`src/rtl/cpu_types_pkg.sv`:
```
// Shared types and constants for the memory-stage sequencer and its helpers.
// Latency: n/a (type and constant definitions only).
// Backpressure: n/a.
//
// Contents:
//   memctrl_state_t  - 2-bit state of the MEM-stage request sequencer
//   TIMEOUT_CYC_DEF  - default number of request cycles before err is flagged
//   is_memop()       - true when the MEM slot carries a load or a store
package cpu_types_pkg;

  typedef enum logic [1:0] {
    IDLE   = 2'd0,
    WAIT   = 2'd1,
    HOLD   = 2'd2,
    HALTED = 2'd3
  } memctrl_state_t;

  localparam int TIMEOUT_CYC_DEF = 1024;
  localparam int CNT_W_DEF       = 16;

  function automatic logic is_memop(input logic valid, input logic ren, input logic wen);
    return valid & (ren | wen);
  endfunction

endpackage

```
`src/rtl/sat_counter.sv`:
```
// Saturating up-counter with a restart input.
// Latency: count updates one cycle after inc/clr are sampled.
// Backpressure: none; inc at MAX simply holds the count.
//
// Ports:
//   CLK  - clock, rising edge
//   RST  - synchronous active-high reset, count -> 0
//   clr  - restart the count from zero this cycle
//   inc  - count this cycle (combined with clr the result is 1)
//   cnt  - current count, never exceeds MAX
module sat_counter #(
  parameter int           W   = 8,
  parameter logic [W-1:0] MAX = '1
) (
  input  logic         CLK,
  input  logic         RST,
  input  logic         clr,
  input  logic         inc,
  output logic [W-1:0] cnt
);

  // Start point for this cycle's increment: a restart discards the old count
  // so that clr+inc yields 1, which lets a new request count its first cycle.
  logic [W-1:0] base;

  always_comb begin
    base = clr ? '0 : cnt;
  end

  always_ff @(posedge CLK) begin
    if (RST) begin
      cnt <= '0;
    end else if (inc && (base != MAX)) begin
      cnt <= base + W'(1);
    end else begin
      cnt <= base;
    end
  end

endmodule

```
`src/rtl/mem_stage_ctrl.sv`:
```
// MEM-stage data-memory sequencer driving the write side of MEM/WB.
// Latency: zero-wait hits complete in the request cycle; misses complete on the dhit cycle.
// Backpressure: stall_o freezes IF/ID/EX/MEM while a miss is outstanding; freeze_i parks returned data.
//
// Ports:
//   CLK, RST                  - clock and synchronous active-high reset
//   mem_valid_i, dREN_i, dWEN_i, addr_i, store_i, halt_i
//                             - instruction currently in MEM (held stable by stall_o)
//   freeze_i                  - global downstream freeze
//   dhit, dmemload            - cache completion strobe and read data
//   dmemREN/WEN/addr/store    - cache request
//   mw_en_o, mw_flush_o, dmemload_o
//                             - MEM/WB register write controls and load data
//   stall_o                   - upstream freeze while busy
//   halt_o, err_o             - sticky halted / request-timeout flags
//   stall_cnt_o               - saturating count of stall_o cycles
module mem_stage_ctrl
  import cpu_types_pkg::*;
#(
  parameter int TIMEOUT_CYC = TIMEOUT_CYC_DEF,
  parameter int CNT_W       = CNT_W_DEF
) (
  input  logic             CLK,
  input  logic             RST,
  input  logic             mem_valid_i,
  input  logic             dREN_i,
  input  logic             dWEN_i,
  input  logic [31:0]      addr_i,
  input  logic [31:0]      store_i,
  input  logic             halt_i,
  input  logic             freeze_i,
  input  logic             dhit,
  input  logic [31:0]      dmemload,
  output logic             dmemREN,
  output logic             dmemWEN,
  output logic [31:0]      dmemaddr,
  output logic [31:0]      dmemstore,
  output logic             mw_en_o,
  output logic             mw_flush_o,
  output logic [31:0]      dmemload_o,
  output logic             stall_o,
  output logic             halt_o,
  output logic             err_o,
  output logic [CNT_W-1:0] stall_cnt_o
);

  memctrl_state_t state_q, state_d;

  logic [31:0]      load_q;
  logic             load_cap;   // park dmemload because MEM/WB is frozen
  logic             load_sel;   // present parked data instead of the live bus
  logic             wait_clr;
  logic             wait_inc;
  logic             err_set;
  logic [CNT_W-1:0] wait_cnt;
  logic             memop;
  logic             req_rd;
  logic             req_wr;

  // Address and store data are pure pass-through; upstream stall keeps them
  // stable for the whole request.
  assign dmemaddr  = addr_i;
  assign dmemstore = store_i;

  assign memop  = is_memop(mem_valid_i, dREN_i, dWEN_i);
  // Load wins if both enables are set, so the cache never sees a dual request.
  assign req_rd = mem_valid_i & dREN_i;
  assign req_wr = mem_valid_i & dWEN_i & ~dREN_i;

  // ---------------------------------------------------------------------------
  // Next state and outputs
  // ---------------------------------------------------------------------------
  always_comb begin
    state_d    = state_q;
    dmemREN    = 1'b0;
    dmemWEN    = 1'b0;
    mw_en_o    = 1'b0;
    mw_flush_o = 1'b0;
    stall_o    = 1'b0;
    load_cap   = 1'b0;
    load_sel   = 1'b0;
    wait_clr   = 1'b1;
    wait_inc   = 1'b0;

    case (state_q)
      IDLE: begin
        if (memop) begin
          dmemREN = req_rd;
          dmemWEN = req_wr;
          if (dhit) begin
            if (!freeze_i) begin
              // Zero-wait completion: the instruction flows straight on.
              mw_en_o = 1'b1;
            end else begin
              load_cap = 1'b1;
              stall_o  = 1'b1;
              state_d  = HOLD;
            end
          end else begin
            // First request cycle counts towards the timeout.
            mw_flush_o = 1'b1;
            stall_o    = 1'b1;
            wait_inc   = 1'b1;
            state_d    = WAIT;
          end
        end else if (halt_i && mem_valid_i && !freeze_i) begin
          // Let the halt itself reach WB, then stop everything.
          mw_en_o = 1'b1;
          state_d = HALTED;
        end else begin
          mw_en_o = !freeze_i;
        end
      end

      WAIT: begin
        dmemREN = req_rd;
        dmemWEN = req_wr;
        if (dhit) begin
          if (!freeze_i) begin
            mw_en_o = 1'b1;
            state_d = IDLE;
          end else begin
            load_cap = 1'b1;
            stall_o  = 1'b1;
            state_d  = HOLD;
          end
        end else begin
          // Bubble into WB so the instruction is never written twice.
          mw_flush_o = 1'b1;
          stall_o    = 1'b1;
          wait_clr   = 1'b0;
          wait_inc   = 1'b1;
        end
      end

      HOLD: begin
        // Request already satisfied: keep the cache quiet so it cannot replay.
        stall_o  = 1'b1;
        load_sel = 1'b1;
        if (!freeze_i) begin
          mw_en_o = 1'b1;
          state_d = IDLE;
        end
      end

      HALTED: begin
        stall_o = 1'b1;
      end
    endcase

    if (RST) begin
      dmemREN    = 1'b0;
      dmemWEN    = 1'b0;
      mw_en_o    = 1'b0;
      mw_flush_o = 1'b1;
      stall_o    = 1'b0;
      load_sel   = 1'b0;
    end
  end

  assign dmemload_o = load_sel ? load_q : dmemload;

  // Timeout is flagged on the edge where the request-cycle count reaches
  // TIMEOUT_CYC; the request itself keeps waiting.
  always_comb begin
    err_set = 1'b0;
    if (wait_inc) begin
      if (wait_clr) begin
        err_set = (TIMEOUT_CYC <= 1);
      end else begin
        err_set = (wait_cnt >= CNT_W'(TIMEOUT_CYC - 1));
      end
    end
  end

  // ---------------------------------------------------------------------------
  // State and sticky flags
  // ---------------------------------------------------------------------------
  always_ff @(posedge CLK) begin
    if (RST) begin
      state_q <= IDLE;
      load_q  <= '0;
      halt_o  <= 1'b0;
      err_o   <= 1'b0;
    end else begin
      state_q <= state_d;
      if (load_cap) begin
        load_q <= dmemload;
      end
      if (state_d == HALTED) begin
        halt_o <= 1'b1;
      end
      if (err_set) begin
        err_o <= 1'b1;
      end
    end
  end

  // ---------------------------------------------------------------------------
  // Counters
  // ---------------------------------------------------------------------------
  sat_counter #(
    .W   (CNT_W),
    .MAX (CNT_W'(TIMEOUT_CYC))
  ) u_wait_cnt (
    .CLK (CLK),
    .RST (RST),
    .clr (wait_clr),
    .inc (wait_inc),
    .cnt (wait_cnt)
  );

  sat_counter #(
    .W   (CNT_W),
    .MAX ({CNT_W{1'b1}})
  ) u_stall_cnt (
    .CLK (CLK),
    .RST (RST),
    .clr (1'b0),
    .inc (stall_o),
    .cnt (stall_cnt_o)
  );

endmodule

```
`config.mk`:
```
export PLATFORM = asap7
export DESIGN_NAME = mem_stage_ctrl
export DESIGN_NICKNAME = d
export VERILOG_FILES = /design/src/rtl/cpu_types_pkg.sv /design/src/rtl/sat_counter.sv /design/src/rtl/mem_stage_ctrl.sv
export SDC_FILE = /design/constraint.sdc
export NUM_CORES = 1
export LEC_CHECK = 0
export BUFFER_PORTS_ARGS = -buffer_cell BUFx2_ASAP7_75t_R
export CORE_MARGIN = 0.5
export CORE_UTILIZATION = 25
export CORNER = TC
export DETAILED_ROUTE_END_ITERATION = 10
export PLACE_DENSITY = 0.51
export SETUP_SLACK_MARGIN = 5.0
export SYNTH_ARGS = -nofsm -noshare
export SYNTH_HDL_FRONTEND = slang
export SYNTH_SLANG_ARGS = --single-unit
```
`constraint.sdc`:
```
# times in ps, capacitances in fF
create_clock -name CLK -period 310 [get_ports CLK]
set_clock_uncertainty 10 [all_clocks]
set_input_delay 31 -clock CLK [delete_from_list [all_inputs] [get_ports CLK]]
set_output_delay 31 -clock CLK [all_outputs]
set_load 2 [all_outputs]
```
==> results of run 1 <==
==> worst min-delay path by stage <==
stage                 start          to  slack [ps]
5_1_grt        dmemload[12]  load_q[12]         0.1
4_1_cts         dmemload[8]   load_q[8]         0.9
6_report       dmemload[30]  load_q[30]           5
3_3_place_gp         halt_o      halt_o          43
3_5_place_dp         halt_o      halt_o          43
2_1_floorplan           RST  state_q[0]          34
==> per-layer routing <==
layer / part of all wire (%) / vias to the layer above / global-route usage [%]
M1: - / 1708 / -
M2: 41 / 2232 / 13.3
M3: 46 / 217 / 10.8
M4: 8.0 / 165 / 1.88
M5: 4.7 / 18 / 2.49
M6: 0.25 / 0 / 0.288
M7: 0 / - / 0
==> per-stage QoR <==
step | area [um2] | utilization [%] | setup WS [ps] | TNS (ps) | hold WS (ps)
finish | 71.2 | 33.1 | -10.6 | -249 | 4.65
global placement | 61.2 | 28.5 | 13.5 | 0 | 43.2
detailed placement | 61.2 | 28.5 | 11.2 | 0 | 43.2
global route | 71.2 | 33.1 | -24.3 | -739 | 0.149
floorplan | 54.9 | - | 4.45 | 0 | 33.9
CTS | 69.8 | 32.5 | -12.7 | -335 | 0.914
==> sequential cells by signal, indices dropped and copies added (netlist names) <==
register,count
load_q,32
u_wait_cnt.cnt,16
err_o,1
state_q,2
u_stall_cnt.cnt,16
halt_o,1
==> repair_timing <==
item,4_1_cts,5_1_grt
hold buffers,34,8
endpoints found under the hold margin,35,8
setup buffers,7,3
pin swaps,8,6
endpoints found under the setup margin,34,43
cloned,7,0
resized for setup,52,11
==> cell type report <==
type | count | area (um2) | share of cell area (%)
repair buffers | 183 | 16.1 | 22.6
multi-input cells | 270 | 27.7 | 38.9
well taps | 108 | 3.15 | 4.42
flip-flops and latches | 68 | 19.8 | 27.9
clock buffers | 15 | 2.95 | 4.14
inverters | 32 | 1.44 | 2.03
clock inverters | 1 | 0.0729 | 0.102
==> placed cells by master, fill, tap and decap left out <==
master,n
BUFx2_ASAP7_75t_R,113
DFFHQNx1_ASAP7_75t_R,67
BUFx3_ASAP7_75t_R,53
OA211x2_ASAP7_75t_R,43
AO21x1_ASAP7_75t_R,41
NAND2x1_ASAP7_75t_R,37
NOR2x1_ASAP7_75t_R,35
INVx1_ASAP7_75t_R,30
OR3x1_ASAP7_75t_R,16
OAI21x1_ASAP7_75t_R,13
AND2x2_ASAP7_75t_R,12
OR2x2_ASAP7_75t_R,11
BUFx6f_ASAP7_75t_R,11
OR5x1_ASAP7_75t_R,9
AND3x1_ASAP7_75t_R,9
BUFx4_ASAP7_75t_R,9
NOR2x2_ASAP7_75t_R,8
OR4x1_ASAP7_75t_R,7
XOR2x2_ASAP7_75t_R,6
XNOR2x2_ASAP7_75t_R,4
OA21x2_ASAP7_75t_R,4
BUFx24_ASAP7_75t_R,4
BUFx12f_ASAP7_75t_R,4
AND5x1_ASAP7_75t_R,3
INVx3_ASAP7_75t_R,2
AND4x1_ASAP7_75t_R,2
AOI21x1_ASAP7_75t_R,2
BUFx10_ASAP7_75t_R,2
OR3x2_ASAP7_75t_R,1
AO221x1_ASAP7_75t_R,1
INVx2_ASAP7_75t_R,1
NOR3x2_ASAP7_75t_R,1
NAND3x1_ASAP7_75t_R,1
OAI22x1_ASAP7_75t_R,1
OR4x2_ASAP7_75t_R,1
AOI221x1_ASAP7_75t_R,1
NOR3x1_ASAP7_75t_R,1
BUFx4f_ASAP7_75t_R,1
BUFx16f_ASAP7_75t_R,1
DFFHQNx2_ASAP7_75t_R,1
==> worst min-delay path, delay by kind of cell <==
family | cells | cell delay [ps]
buf+inv | 2 | 33
compound gates | 1 | 30
==> cells by family (layout without fill, tap and decap cells) <==
group | count (synthesis) | count (layout) | share of synthesized area [%]
AO/OA/AOI/OAI | 106 | 106 | 20.5
XOR/XNOR | 10 | 10 | 2.92
buffers and inverters | 121 | 231 | 14.5
flip-flops | 68 | 68 | 36.1
AND/OR/NAND/NOR | 154 | 154 | 25.9
==> where the power goes <==
| part | leakage, nW | switching [mW] | internal, mW |
|---|---|---|---|
| logic | 52.7 | 0.0485 | 0.0585 |
| clock network | 4.39 | 0.101 | 0.198 |
| registers | 15.1 | 0.00765 | 0.271 |
==> impl_metrics.toml, run 1 <==
[outcome]
outcome = "finished, violations left"
failed_checks = "negative setup slack"

[sta]
slew-limit-headroom_pct = 63.5
max_freq_mhz = 3120
hold_violations = 0
final-setup-viol-count = 32
grt_setup_unrepaired = "true"
worst_slew_pin_slew_ps = 117
final_min_period_over_clock_period_pct = 103
final-max-slew-violation-count = 0
postLayoutSetupSlackWorst_ps = -10.6
finalWorstPathRequiredPeriod_ps = 321

[floorplanning]
dieArea_um2 = 250
initial_utilization_pct = 25.5
die_w_um = 15.8
num_rows = 54
die_y_um = 15.8
boundaryPins = 223
core_um2 = 215

[clocking]
clk_pin_slew_worst_paths_ps = 25
clock_tree.htree_level_count = 3
cts_buffer_depth = 2
numClockSinks = 68
clock_tree_from_tritoncts = "done"
cts-buffers-inserted = 9
worst_skew_pair_latency_ps = 64
ctsRootBufferMaster = "BUFx4_ASAP7_75t_R"

[grt]
first_global_vias = 4127
maximum_number_of_pins_on_one_net_before_global_route_repair = 65
groute.usage.overall_pct = 5.83
total_grt_overflow = 0
global_route_wire_length_before_repair_um = 1880

[place]
io_buffers = 94
dp_cells = 602
place.gp.congestion = 0.531
hpwl_um = 789

[worst_setup_path]
critPathBufInv = 4
cp_data_arrival_time_ps = 280
end_kind = "output pin"
depth_of_the_worst_register_to_register_path = 8
cp.depth = 7
rr_startpoint = "state_q[1]"
setup.worst_path.class = "register to output pin"
critical_path_most_common_cell = "BUFx3_ASAP7_75t_R"
critical_path.slowest_cell = "DFFHQNx1_ASAP7_75t_R"
worst_path_dominant_cell_family = "buffers and inverters"
path_cells = "BUFx3, OR3x2, BUFx6f, BUFx12f, NOR2x2, AO21x1, BUFx3"
timing.critical_path.slowest_cell_delay_ps = 57
ff2ff_setup_slack_ps = 0.6
critical_path_peak_fanout = 6
worst_setup_path_startpoint = "state_q[1]"
critical_path.startpoint_type = "register"
critical_path_required_ps = 269
destination_of_the_worst_register_to_register_timing_path = "u_wait_cnt.cnt[13]"
cp-endpoint = "dmemload_o[16]"

[power_and_ir_drop]
p_total_uw = 685
highest_ir_drop_seen_on_vdd_mv = 2.78
leakagePower_nw = 72.2
p_per_area_nw_per_um2 = 9620

[route]
wl_um = 1200
detail_route.vias_per_cell = 6.41
route.layer.m2.wl_um = 493
antenna_violating_nets_post_route = 0
remaining_drc_errors = 0
wl_m3_um = 546
drt_first_pass_iters = 3
drt-initial-drc-count = 112
wl_per_cell_um = 1.77
m4_wirelength_um = 96
num_vias = 4340

[synth]
postSynth.topFlopCell = "DFFHQNx1_ASAP7_75t_R"
yosys_register_bits = 68
synthesis.area_um2 = 54.9
synth.yosys.warnings = 1
synth_nets = 563
synthesis.instances = 459
synth.most_common_cell = "BUFx2_ASAP7_75t_R"
synthArstFlopShare_pct = 0
main_area_contributors_after_synthesis = "DFFHQNx1_ASAP7_75t_R 36%, BUFx2_ASAP7_75t_R 12%, OA211x2_ASAP7_75t_R 9.1%, NOR2x1_ASAP7_75t_R 6.9%, AO21x1_ASAP7_75t_R 6.5%"
avgSynthCellArea_um2 = 0.120
synth_top_area_cell = "DFFHQNx1_ASAP7_75t_R"
netlist_top_cells_count = "88 x BUFx2_ASAP7_75t_R, 68 x DFFHQNx1_ASAP7_75t_R, 43 x NOR2x1_ASAP7_75t_R, 43 x OA211x2_ASAP7_75t_R, 41 x AO21x1_ASAP7_75t_R"
synth_sequential_area_ratio_pct = 36.1
synth_top_area_share_pct = 36.1
yosysUniqueCellTypes = 28

[final_layout]
synthToLayoutAreaGrowth_pct = 29.8
final_net_count = 668
finalNonFillerCells = 677
total_of_fill_cells_in_the_finished_design = 983
post_route_cells_drive_above_1_share_pct = 51.5
antenna-diode-count = 0

[worst_hold_path]
timing.hold.worst.class = "input port to register"
hold-path-cell-count = 3

[job]
drv_cap = 0
Power figures use the tool's default switching activity.
==> inputs of run 2 (changes only) <==
Settings changed: GPL_TIMING_DRIVEN set to 0, SETUP_SLACK_MARGIN 5.0 to 20.0.
==> run 2 against run 1 <==
- non-clock buffer count up 154
- critical path depth up 1
- cell count grew 23%
- global-route usage increased by 0.84 points
- worst setup slack worse by 4.2 ps
- critical endpoint is now dmemload_o[25]
- flip-flop and latch count unchanged
- the run still ends with negative setup slack unresolved
- utilization up 6.3 points
==> impl_metrics.toml, run 2 (synthesized netlist as in run 1, its figures left out) <==
[place]
dp_cells = 725
post_place_cell_area_um2 = 69.6
place.gp.congestion = 0.533
hpwl_um = 1020
preCtsSetupSlack_ps = -16.3
io_buffers = 158

[worst_setup_path]
critical_path_peak_fanout = 7
path_cells = "BUFx6f, INVx3, OR3x1, BUFx6f, BUFx4f, NOR2x1, AO21x1, BUFx3"
cp_data_arrival_time_ps = 284
critical_path.slowest_cell = "DFFHQNx1_ASAP7_75t_R"
setup.worst_path.class = "register to output pin"
critPathBufInv = 5
worst_path_dominant_cell_family = "buffers and inverters"
timing.critical_path.slowest_cell_delay_ps = 59
critical_path_required_ps = 269
critical_path_most_common_cell = "BUFx6f_ASAP7_75t_R"
critical_path.startpoint_type = "register"
end_kind = "output pin"

[final_layout]
layout_common_cells = "234 x BUFx2_ASAP7_75t_R, 69 x BUFx3_ASAP7_75t_R, 67 x DFFHQNx1_ASAP7_75t_R"
largest_register_ff_count = 32
final_net_count = 822
finalInstanceArea_um2 = 84.8
synthToLayoutAreaGrowth_pct = 54.6
finalNonFillerCells = 831
layout_commonest_cell = "BUFx2_ASAP7_75t_R"
post_route_cells_drive_above_1_share_pct = 63.5
registers.top_by_ff_count = "load_q"
largestRegisters = "load_q x32, u_stall_cnt.cnt x16, u_wait_cnt.cnt x16"
antenna-diode-count = 0
final_util_pct = 39.5

[floorplanning]
core_um2 = 215
die_w_um = 15.8
initial_utilization_pct = 25.5
num_rows = 54
boundaryPins = 223
dieArea_um2 = 250
die_y_um = 15.8

[sta]
finalWorstPathRequiredPeriod_ps = 325
final_min_period_over_clock_period_pct = 105
final-max-slew-violation-count = 0
hold_violations = 0
total_negative_setup_slack_ps = -401
grt_setup_unrepaired = "true"
slew-limit-headroom_pct = 80.1
worst_slew_pin_slew_ps = 63.8
max_freq_mhz = 3080
postLayoutSetupSlackWorst_ps = -14.9
final-setup-viol-count = 35

[clocking]
cts_buffer_depth = 2
clock_tree.htree_level_count = 3
ctsRootBufferMaster = "BUFx4_ASAP7_75t_R"
worst_skew_pair_latency_ps = 63
cts-buffers-inserted = 9
clock_tree_from_tritoncts = "done"
clk_pin_slew_worst_paths_ps = 24
numClockSinks = 68

[route]
wl_per_cell_um = 1.72
drt-initial-drc-count = 74
wl_um = 1430
detail_route.vias_per_cell = 6.07
drt_first_pass_iters = 4
num_vias = 5045
remaining_drc_errors = 0
antenna_violating_nets_post_route = 0

[grt]
m3_routing_resource_usage_after_global_routing_pct = 12.5
globalRoutem2Util_pct = 14.9
global_route_wire_length_before_repair_um = 2170
first_global_vias = 4844
busiest_layer = "M2"
groute.usage.overall_pct = 6.67
grt_util_m4_pct = 2.55
total_grt_overflow = 0
maximum_number_of_pins_on_one_net_before_global_route_repair = 12

[outcome]
outcome = "finished, violations left"
failed_checks = "negative setup slack"

[power_and_ir_drop]
highest_ir_drop_seen_on_vdd_mv = 2.96
leakagePower_nw = 90.5
p_per_area_nw_per_um2 = 8140

[worst_hold_path]
timing.hold.worst.class = "input port to register"

[job]
drv_cap = 0
run 2: layer usage:
metal	share of wire, %	routed length (um)
M7	0	0
M6	0	0
M5	5.0	72
M4	11	159
M3	44	628
M2	40	570
run 2: worst min-delay path: cells and delay by family:
| family | cells | cell delay [ps] |
|---|---|---|
| compound gates | 1 | 30 |
| buf+inv | 2 | 33 |
run 2: final timing paths:
| check | cells past startpoint | slack, ps | startpoint | to |
|---|---|---|---|---|
| setup / recovery | 8 | -15 | state_q[0] | dmemload_o[25] |
| hold reg to reg | 1 | 43 | halt_o | halt_o |
| hold / removal | 3 | 6 | dmemload[16] | load_q[16] |
| setup reg to reg | 8 | -5 | state_q[0] | u_wait_cnt.cnt[15] |
run 2: final cells by class:
cell class | count | area (um2)
multi-input cells | 270 | 28.4
fillers | 1120 | 130
inverters | 32 | 1.46
flip-flops and latches | 68 | 19.8
clock buffers | 16 | 2.46
repair buffers | 248 | 21.0
well taps | 108 | 3.15
plain buffers | 89 | 8.53
run 2: stage by stage:
step | total power, mW | hold slack (ps)
after floorplan | 0.366 | 33.9
after global placement | 0.411 | 43.2
after detailed placement | 0.411 | 42.8
after CTS | 0.680 | 2.62
after global routing | 0.711 | -0.103
final | 0.691 | 5.54
run 2: timing repair:
action / CTS / global route
pin swaps: 11 / 22
resized for setup: 97 / 49
endpoints found under the setup margin: 83 / 86
hold buffers: 33 / 5
setup buffers: 24 / 18
hold endpoints to repair: 34 / 5
gates cloned: 4 / 6
run 2: where the power goes:
| group | switching (mW) | leakage [nW] | internal (mW) |
|---|---|---|---|
| Sequential | 0.00862 | 15.1 | 0.271 |
| Clock | 0.0962 | 3.39 | 0.155 |
| Combinational | 0.0665 | 72.1 | 0.0928 |
==> inputs of run 3 (changes only) <==
Settings changed: CORE_UTILIZATION 25 to 40, PLACE_DENSITY 0.51 to 0.73.
==> run 3 against run 2 <==
- largest cell class is now multi-input gates
- routed wire length shrank 12%
- sequential share of layout area grew 2.3 points
- fmax grew 2.0%
- the run still ends with negative setup slack unresolved
- critical endpoint is now dmemload_o[17]
- design area shrank 9.0%
==> impl_metrics.toml, run 3 (synthesized netlist as in run 1, its figures left out) <==
[final_layout]
post_route_cells_drive_above_1_share_pct = 59.1
final_util_pct = 57.0
final_net_count = 795
largest_register_ff_count = 32
layout_commonest_cell = "BUFx2_ASAP7_75t_R"
finalNonFillerCells = 780
layout_common_cells = "237 x BUFx2_ASAP7_75t_R, 67 x DFFHQNx1_ASAP7_75t_R, 59 x BUFx3_ASAP7_75t_R"
antenna-diode-count = 0
largestRegisters = "load_q x32, u_stall_cnt.cnt x16, u_wait_cnt.cnt x16"
registers.top_by_ff_count = "load_q"
synthToLayoutAreaGrowth_pct = 40.7

[route]
remaining_drc_errors = 0
wl_per_cell_um = 1.62
drt_first_pass_iters = 3
wl_um = 1260
num_vias = 4860
drt-initial-drc-count = 101
antenna_violating_nets_post_route = 0
detail_route.vias_per_cell = 6.23

[floorplanning]
initial_utilization_pct = 40.5
dieArea_um2 = 162
num_rows = 43
die_w_um = 12.7
die_y_um = 12.7
boundaryPins = 223
core_um2 = 135

[sta]
final-max-slew-violation-count = 0
final-setup-viol-count = 33
worst_slew_pin_slew_ps = 67.5
postLayoutSetupSlackWorst_ps = -8.36
final_min_period_over_clock_period_pct = 103
finalWorstPathRequiredPeriod_ps = 318
slew-limit-headroom_pct = 78.9
max_freq_mhz = 3140
hold_violations = 0
grt_setup_unrepaired = "true"

[power_and_ir_drop]
p_total_uw = 586
leakagePower_nw = 76.2
p_per_area_nw_per_um2 = 7590
highest_ir_drop_seen_on_vdd_mv = 2.23

[clocking]
clock_tree.htree_level_count = 3
cts_buffer_depth = 2
ctsRootBufferMaster = "BUFx4_ASAP7_75t_R"
cts-buffers-inserted = 9
clock_tree_from_tritoncts = "done"
worst_skew_pair_latency_ps = 61
clk_pin_slew_worst_paths_ps = 21
numClockSinks = 68

[grt]
maximum_number_of_pins_on_one_net_before_global_route_repair = 11
global_route_wire_length_before_repair_um = 2050
groute.usage.overall_pct = 9.49
total_grt_overflow = 0
first_global_vias = 4869

[worst_setup_path]
end_kind = "output pin"
critical_path_peak_fanout = 10
cp_data_arrival_time_ps = 277
critical_path.startpoint_type = "register"
critical_path_required_ps = 269
setup.worst_path.class = "register to output pin"

[place]
dp_cells = 703
hpwl_um = 935
io_buffers = 158
place.gp.congestion = 0.577

[outcome]
failed_checks = "negative setup slack"
outcome = "finished, violations left"

[worst_hold_path]
timing.hold.worst.class = "input port to register"

[job]
drv_cap = 0
==> run 3: changes by cell type in the layout (fill, tap and decap cells not counted), sizes merged <==
cell,before,now
INV,32,33
BUF,353,323
==> run 3: worst max-delay path: stages (launching register included) <==
cell and delay (ps):
DFFHQNx1_ASAP7_75t_R 56, BUFx3_ASAP7_75t_R 22, INVx2_ASAP7_75t_R 8, OR3x1_ASAP7_75t_R 29
BUFx6f_ASAP7_75t_R 28, BUFx12f_ASAP7_75t_R 24, NOR2x1_ASAP7_75t_R 11, AO21x1_ASAP7_75t_R 17
BUFx3_ASAP7_75t_R 18
==> run 3: repair_timing <==
item | in CTS | in global routing
endpoints found under the setup margin | 81 | 63
cloned | 0 | 1
setup buffers | 22 | 7
gates resized for setup | 60 | 11
hold endpoints to repair | 34 | 0
pin swaps | 7 | 11
hold buffers | 33 | 0
==> run 3: area by class of cell <==
type                       instances  area [um2]
clock buffer                      13        1.43
clock inverter                     1      0.0729
sequential                        68        19.8
buffer                            89        7.71
fill                             740        58.2
multi-input combinational        270        27.1
tap                               86        2.51
timing repair buffer             221        17.1
inverter                          32        1.44
==> run 3: worst paths after layout <==
kind / cells after the start / start / slack [ps] / endpoint
max: 8 / state_q[0] / -8 / dmemload_o[17]
min: 3 / dmemload[25] / 8 / load_q[25]
max reg2reg: 7 / state_q[0] / 11 / u_wait_cnt.cnt[12]
min reg2reg: 1 / halt_o / 43 / halt_o
==> run 3: metrics by stage <==
step	setup slack (ps)	hold slack [ps]	area (um2)	TNS [ps]
after floorplan	7.04	33.9	54.9	0
after global placement	-12.5	42.7	68.9	-70.1
after detailed placement	-12.0	42.7	68.9	-68.9
after CTS	-11.0	6.28	76.3	-257
after global routing	-20.5	3.77	77.2	-591
final	-8.36	8.29	77.2	-216
==> run 3: power by group <==
| part | switching (mW) | internal, mW |
|---|---|---|
| Combinational | 0.0608 | 0.0775 |
| Sequential | 0.00728 | 0.272 |
| Clock | 0.0868 | 0.0818 |
==> run 3: routing by layer <==
metal	vias to the layer above	track usage [%]	routed length, um
M1	1960	-	-
M2	2421	20.2	467
M3	362	18.7	586
M4	117	3.64	145
M5	0	3.93	65
M6	0	0	0
M7	-	0	0
